<file path="src/rtl/fft_stage_scheduler.sv">
// fft_stage_scheduler
//   Address and strobe sequencer for an in-place radix-2 DIT FFT over N = 2^LOG2N samples
//   held in a dual-port sample RAM. Each stage issues N/2 butterflies, one per cycle. The
//   stage then drains for 1+CU_LATENCY cycles, so its last write-back lands before the next
//   stage reads.
//
// Ports
//   clk                   single clock, rising edge
//   areset_n              asynchronous active-low reset
//   start                 begin a transform; sampled only while idle
//   busy                  high from first issue cycle through last write cycle
//   done                  one-cycle pulse after the final write
//   rd_en                 sample-RAM read strobe (both ports)
//   rd_addr_a, rd_addr_b  butterfly operand addresses
//   tw_addr               twiddle-ROM index, aligned with rd_en
//   wr_en                 sample-RAM write strobe
//   wr_addr_a, wr_addr_b  write-back addresses (read addresses delayed 1+CU_LATENCY cycles)
module fft_stage_scheduler #(
  parameter int unsigned LOG2N      = 4,
  parameter int unsigned CU_LATENCY = 8
) (
  input  logic             clk,
  input  logic             areset_n,
  input  logic             start,
  output logic             busy,
  output logic             done,
  output logic             rd_en,
  output logic [LOG2N-1:0] rd_addr_a,
  output logic [LOG2N-1:0] rd_addr_b,
  output logic [LOG2N-2:0] tw_addr,
  output logic             wr_en,
  output logic [LOG2N-1:0] wr_addr_a,
  output logic [LOG2N-1:0] wr_addr_b
);

  localparam int unsigned KW  = LOG2N - 1;
  localparam int unsigned SW  = (LOG2N > 1) ? $clog2(LOG2N) : 1;
  localparam int unsigned DLY = 1 + CU_LATENCY;
  localparam int unsigned DW  = (DLY > 1) ? $clog2(DLY) : 1;

  localparam logic [KW-1:0] KLast = '1;
  localparam logic [SW-1:0] SLast = SW'(LOG2N - 1);
  localparam logic [DW-1:0] DLast = DW'(DLY - 1);

  localparam logic [1:0] StIdle  = 2'd0;
  localparam logic [1:0] StIssue = 2'd1;
  localparam logic [1:0] StDrain = 2'd2;
  localparam logic [1:0] StDone  = 2'd3;

  logic [1:0]    state_q, state_d;
  logic [SW-1:0] s_q, s_d;
  logic [KW-1:0] k_q, k_d;
  logic [DW-1:0] dcnt_q, dcnt_d;

  // Next-state logic
  always_comb begin
    state_d = state_q;
    s_d     = s_q;
    k_d     = k_q;
    dcnt_d  = dcnt_q;
    unique case (state_q)
      StIdle: begin
        if (start) begin
          state_d = StIssue;
          s_d     = '0;
          k_d     = '0;
        end
      end
      StIssue: begin
        if (k_q == KLast) begin
          state_d = StDrain;
          dcnt_d  = '0;
        end else begin
          k_d = k_q + 1'b1;
        end
      end
      StDrain: begin
        if (dcnt_q == DLast) begin
          if (s_q == SLast) begin
            state_d = StDone;
          end else begin
            state_d = StIssue;
            s_d     = s_q + 1'b1;
            k_d     = '0;
          end
        end else begin
          dcnt_d = dcnt_q + 1'b1;
        end
      end
      StDone: begin
        state_d = StIdle;
      end
      default: begin
        state_d = StIdle;
      end
    endcase
  end

  // Butterfly addressing for the cycle being entered, so the outputs come straight from
  // flops: a = (k with its low s bits kept, upper bits shifted left by one), b = a + 2^s.
  logic             issue_d;
  logic [LOG2N-1:0] kx, h, mask, addr_a_d, addr_b_d;
  logic [KW-1:0]    j;
  logic [SW-1:0]    tsh;
  logic [KW-1:0]    tw_d;

  always_comb begin
    issue_d  = (state_d == StIssue);
    kx       = {1'b0, k_d};
    h        = LOG2N'(1) << s_d;
    mask     = h - 1'b1;
    addr_a_d = ((kx & ~mask) << 1) | (kx & mask);
    addr_b_d = addr_a_d + h;
    j        = k_d & mask[KW-1:0];
    tsh      = SW'(KW) - s_d;
    tw_d     = j << tsh;
  end

  always_ff @(posedge clk or negedge areset_n) begin
    if (!areset_n) begin
      state_q   <= StIdle;
      s_q       <= '0;
      k_q       <= '0;
      dcnt_q    <= '0;
      busy      <= 1'b0;
      done      <= 1'b0;
      rd_en     <= 1'b0;
      rd_addr_a <= '0;
      rd_addr_b <= '0;
      tw_addr   <= '0;
    end else begin
      state_q   <= state_d;
      s_q       <= s_d;
      k_q       <= k_d;
      dcnt_q    <= dcnt_d;
      busy      <= (state_d == StIssue) || (state_d == StDrain);
      done      <= (state_d == StDone);
      rd_en     <= issue_d;
      rd_addr_a <= issue_d ? addr_a_d : '0;
      rd_addr_b <= issue_d ? addr_b_d : '0;
      tw_addr   <= issue_d ? tw_d : '0;
    end
  end

  // Write-back delay line: 1 cycle RAM/ROM read plus CU_LATENCY compute. Addresses are
  // already zero whenever rd_en is low, so the write side inherits that property.
  logic [DLY-1:0]   dl_en_q;
  logic [LOG2N-1:0] dl_a_q [DLY];
  logic [LOG2N-1:0] dl_b_q [DLY];

  always_ff @(posedge clk or negedge areset_n) begin
    if (!areset_n) begin
      dl_en_q <= '0;
      for (int i = 0; i < DLY; i++) begin
        dl_a_q[i] <= '0;
        dl_b_q[i] <= '0;
      end
    end else begin
      dl_en_q[0] <= rd_en;
      dl_a_q[0]  <= rd_addr_a;
      dl_b_q[0]  <= rd_addr_b;
      for (int i = 1; i < DLY; i++) begin
        dl_en_q[i] <= dl_en_q[i-1];
        dl_a_q[i]  <= dl_a_q[i-1];
        dl_b_q[i]  <= dl_b_q[i-1];
      end
    end
  end

  assign wr_en     = dl_en_q[DLY-1];
  assign wr_addr_a = dl_a_q[DLY-1];
  assign wr_addr_b = dl_b_q[DLY-1];

endmodule

</file>
<file path="config.mk">
export PLATFORM = ihp-sg13g2
export DESIGN_NAME = fft_stage_scheduler
export DESIGN_NICKNAME = d
export VERILOG_FILES = /design/src/rtl/fft_stage_scheduler.sv
export SDC_FILE = /design/constraint.sdc
export NUM_CORES = 1
export LEC_CHECK = 0
export ABC_AREA = 1
export BUFFER_PORTS_ARGS = -buffer_cell sg13g2_buf_2
export CORE_UTILIZATION = 50
export DETAILED_ROUTE_END_ITERATION = 10
export GPL_ROUTABILITY_DRIVEN = 0
export PLACE_DENSITY_LB_ADDON = 0.3
export SLEW_MARGIN = 10
export SYNTH_ARGS = -nofsm -noshare
export SYNTH_HDL_FRONTEND = slang
export SYNTH_SLANG_ARGS = --single-unit
</file>
<file path="constraint.sdc">
create_clock -name clk -period 1.83 [get_ports clk]
set_clock_uncertainty 0.2 [all_clocks]
set_input_delay 0.0915 -clock clk [delete_from_list [all_inputs] [get_ports clk]]
set_output_delay 0.0915 -clock clk [all_outputs]
set_load 0.05 [all_outputs]
</file>
Word-level counts from Yosys, hierarchy flattened --
Cells that the tools add are included.
Word-level totals: bits in registers 106, output and inout bits 23, logic and storage cells 77
Operators by class: add/sub/neg operators 6, equality and inequality tests 11, shift-type cells 2, muxes and demuxes 20, bitwise logic cells 5, reductions and logical operators 4
Operators with widths (number):
- $mux W4 | 4
- $mux W3 | 5
- $mux W2 | 7
- $eq A2 B2 Y1 const B | 5
- $pmux W3 S3 | 1
- $pmux W2 S4 | 1
- $pmux W4 S2 | 1
- $and A3 B3 Y3 | 2
- $add A4 B1 Y4 const B | 1
- $add A4 B4 Y4 | 1
- $and A3 B4 Y4 | 1
- $eq A2 B1 Y1 const B | 2
- $eq A4 B4 Y1 const B | 1
- $ne A2 B2 Y1 const B | 2
- $or A4 B4 Y4 | 1
- $pmux W2 S2 | 1
- $shl A1 B2 Y4 const A | 1
- $sub A4 B1 Y4 const B | 1
- $add A3 B1 Y3 const B | 1
- $eq A3 B3 Y1 const B | 1
- $not A3 Y3 | 1
- $reduce_and A3 Y1 | 1
- $shl A3 B2 Y3 | 1
- $add A2 B1 Y2 const B | 1
- 4 further kinds | 4

Longest topological paths before layout --
word-level depth 11, mapped depth 11

Worst setup path before layout --
Ideal clock, no wire load.
path kind register to register, start point register state_q[1], end point register rd_addr_b[2], setup time 121 ps, arrival 909 ps, setup slack 600 ps, stages on the path, launching flop included 11, path buffers 0, period minus slack after synthesis 1230 ps, cells stage by stage dfrbpq_1 -> inv_4 -> nor2_2 -> inv_2 -> nor3_2 -> nor2b_2 -> inv_4 -> nand3b_1 -> nor2_2 -> nor3_1 -> nor2_1
On the way: longest elaborated chain between the ends 9, elaborated cells on any way between the ends 19, those cells by class 2 x add/sub; 4 x eq/ne; 1 x shift; 7 x mux; 4 x bitwise; 1 x reduce/logical
Ends and longest elaborated chain:
- start, declared | line 50 | logic [1:0] state_q, state_d;
- start signal, assigned | line 121 | state_q <= StIdle;
- start signal, assigned | line 132 | state_q <= state_d;
- $eq A2 B2 Y1 / $logic_not A2 Y1 (equally long branches) | line 61 | unique case (state_q)
- $pmux W2 S2 * | line 61
- via s_d[1] | line 51 | logic [SW-1:0] s_q, s_d;
- $shl A1 B2 Y4 * | line 110 | h = LOG2N'(1) << s_d;
- $sub A4 B1 Y4 | line 111 | mask = h - 1'b1;
- $not A3 Y3 | line 112 | addr_a_d = ((kx & ~mask) << 1) | (kx & mask);
- $and A3 B3 Y3 | line 112
- $or A4 B4 Y4 | line 112
- $add A4 B4 Y4 * | line 113 | addr_b_d = addr_a_d + h;
- $mux W4 * | line 140 | rd_addr_b <= issue_d ? addr_b_d : '0;
- end signal, assigned | line 140
- end, declared | line 29 | output logic [LOG2N-1:0] rd_addr_b,
The timed path passes the listed nets; every way through them passes the cells marked *. A chain may end at the register's enable or synchronous reset.

Final worst setup path --
Ends and elaborated chain as after synthesis.

==> results_dict.tcl <==
set metrics [dict create \
    status "finished with violations" \
    violations "negative hold slack, max-fanout violations" \
    use_metal4 0 \
    fin_crit_sh 0.791 \
    synth.avg_cell_area_sq_um 28.5 \
    yosysSeqAreaShare 0.850 \
    antenna_cells 0 \
    critical_path_buf_inv_count 3 \
    fillers 521 \
    dpl_worst_slack_ns 0.410 \
    cts_made_buffers 17 \
    use_metal2 0.135 \
    whs_ns -0.00545 \
    final-seq-area_sq_um 5190 \
    grt_pass1_vias 1845 \
    synth_cell_types 23 \
    initial_utilization 0.525 \
    instances_no_fill 310 \
    p_per_area_nw_per_um2 586 \
    grt-ovfl-total 0 \
    coreArea_sq_um 11600 \
    fp.dieW_microns 146 \
    power_leakage_nw 318 \
    setup_viol_count_final 0 \
    cp_max_fo 5 \
    maxCapViolCount 0 \
    critPathMaxStageDelay_ns 0.24 \
    drive_gt1_frac 0.197 \
    routed-wl-metal4_microns 86 \
    ys_ff_latch 106 \
    wire_per_inst_microns 22.7 \
    synth_nets 217 \
    final_nets 309 \
    clock.fmax_ghz 0.691 \
    cts_sinks 106 \
    grt_max_degree 17 \
    wl_metal2_microns 4040 \
    hold_class "reg -> reg" \
    ys_warn_count 1 \
    netlist_instances 214 \
    ys.flop_type "dfrbpq_1" \
    clock_latency_ns 0.33 \
    final_common_cell "dfrbpq_1" \
    finalHoldViolCount 14 \
    syn_area_sq_um 6110 \
    syn_to_final_growth_pct 22.0 \
    die_h_microns 146 \
    wl_metal3_microns 2920 \
    io_pins 26 \
    post-dp-hpwl_microns 4620 \
    multiInputGateArea_sq_um 740 \
    grt_busiest_layer "Metal2" \
    fin_crit_ns 1.45 \
    critPathSlowestCell "dfrbpq_1" \
    peakVddDrop_mv 3.50 \
    dr_total_vias 1719 \
    grt_usage 0.0499 \
    clockRootBuffer "buf_4" \
    port_buffers 25 \
    path_delay_family "simple AND/OR/NAND/NOR gates" \
    drv_fanout 1 \
    cp.arrival_ns 1.46 \
    antenna_found_initial 0 \
    setup_ws_ns 0.383 \
    drt-total-wl_microns 7050 \
    grt_first_pass_wirelength_microns 11700 \
    die_area_sq_um 21200 \
    final_antenna_net_count 0 \
    first_pass_iters 4 \
    drtIter0Drc 95 \
    place_inst 249 \
    nWellTaps 0 \
    h-tree-depth 4 \
    cp.required_ns 1.84 \
    ctsLongestPathBuffers 2 \
    num_rows 28 \
    drcViolationCount 0 \
    rsz0062_at_grt "false" \
    slew_viol_final 0 \
    cts_tree "built" \
    viasPerCell 5.55 \
    cts_resized 0 \
    clk_pin_slew_ns 0.04 \
    slew_headroom 0.902 \
    worstPathCellList "inv_4, nor2_2, inv_2, nor3_2, nor2b_2, inv_4, nand3b_1, nor2_2, nor3_1, nor2_1" \
    criticalPathCategory "reg -> reg" \
    start_kind "register" \
    end_kind "register" \
    setup-tns-final_ns 0 \
    worstMarginPinSlew_ns 0.244 \
    metal3_usage 0.0729 \
    layout_common_cells "106 x dfrbpq_1, 38 x dlygate4sd3_1, 25 x nand2_1, 25 x buf_2, 18 x buf_1" \
]
Yosys cell counts, types with 3 or more instances:
cell	count	area share
dfrbpq_1	106	0.85
nand2_1	25	0.030
inv_1	11	0.0098
nor2_1	9	0.011
buf_1	8	0.0095
nand3_1	8	0.012
nor2_2	8	0.014
a21oi_1	7	0.010
o21ai_1	6	0.0089
inv_2	5	0.0059
nor3_1	4	0.0059
a21o_1	3	0.0062
repair_timing:
| item | 4_1_cts | 5_1_grt |
|---|---|---|
| hold endpoints to repair | 53 | 0 |
| setup buffers | 0 | 0 |
| hold buffers | 38 | 0 |
registers in the layout, summed over array words and instances (netlist names):
register   cells
busy           1
dcnt_q         4
dl_a_q        32
dl_b_q        32
dl_en_q        9
done           1
k_q            3
rd_addr_a      4
rd_addr_b      4
rd_en          1
s_q            2
state_q        2
tw_addr        3
wr_addr_a      4
wr_addr_b      4
path summary, 6_finish.rpt:
kind	startpoint	cells after the start	slack (ns)	endpoint
max	state_q[1]$_DFF_PN0_	10	0.38	rd_addr_b[2]$_DFF_PN0_
max in group asynchronous	areset_n	4	0.77	rd_addr_a[2]$_DFF_PN0_
max reg2reg	state_q[1]$_DFF_PN0_	10	0.38	rd_addr_b[2]$_DFF_PN0_
min in group asynchronous	areset_n	2	0.16	dl_a_q[21]$_DFF_PN0_
min reg2reg	dl_a_q[32]$_DFF_PN0_	0	-0.005	dl_a_q[28]$_DFF_PN0_
min	dl_a_q[32]$_DFF_PN0_	0	-0.005	dl_a_q[28]$_DFF_PN0_
worst register-to-register path, stage delays in order, from the launching register on:
cell	delay, ns
dfrbpq_1	0.24
inv_4	0.04
nor2_2	0.11
inv_2	0.09
nor3_2	0.11
nor2b_2	0.09
inv_4	0.04
nand3b_1	0.19
nor2_2	0.09
nor3_1	0.05
nor2_1	0.07
report_power, final:
part | internal (W) | switching [W] | total [W]
sequential | 0.00312 | 0 | 0.00312
combinational | 0.0000180 | 0.0000476 | 0.0000656
clock | 0.000669 | 0.000513 | 0.00118
total | 0.00380 | 0.000561 | 0.00436
through the flow:
stage          area (sq um)  utilization  total power (W)  hold slack [ns]
6_report               7450        0.641          0.00436         -0.00545
5_1_grt                7450        0.641          0.00449          0.00270
4_1_cts                7450        0.641          0.00439         0.000521
3_5_place_dp           6410        0.551          0.00321          -0.0158
3_3_place_gp           6410        0.551          0.00321          -0.0161
2_1_floorplan          6110            -          0.00317          -0.0164
cell type report:
cell class | instances | area share
clock buffers | 17 | 0.0526
clock inverters | 6 | 0.00438
inverters | 18 | 0.0158
multi-input cells | 82 | 0.0993
flip-flops and latches | 106 | 0.697
repair buffers | 81 | 0.131
kinds of logic after synthesis:
group	after synthesis	share of synthesized area
flops	106	0.850
xor+xnor	1	0.00238
simple gates	64	0.0909
buf+inv	26	0.0288
compound gates	17	0.0279
layer usage:
metal   vias to the layer above  part of all wire
Metal4                        0             0.012
Metal3                       15              0.41
Metal5                        -                 0
Metal2                      750              0.57
Metal1                      954                 -
Power figures use the tool's default switching activity.
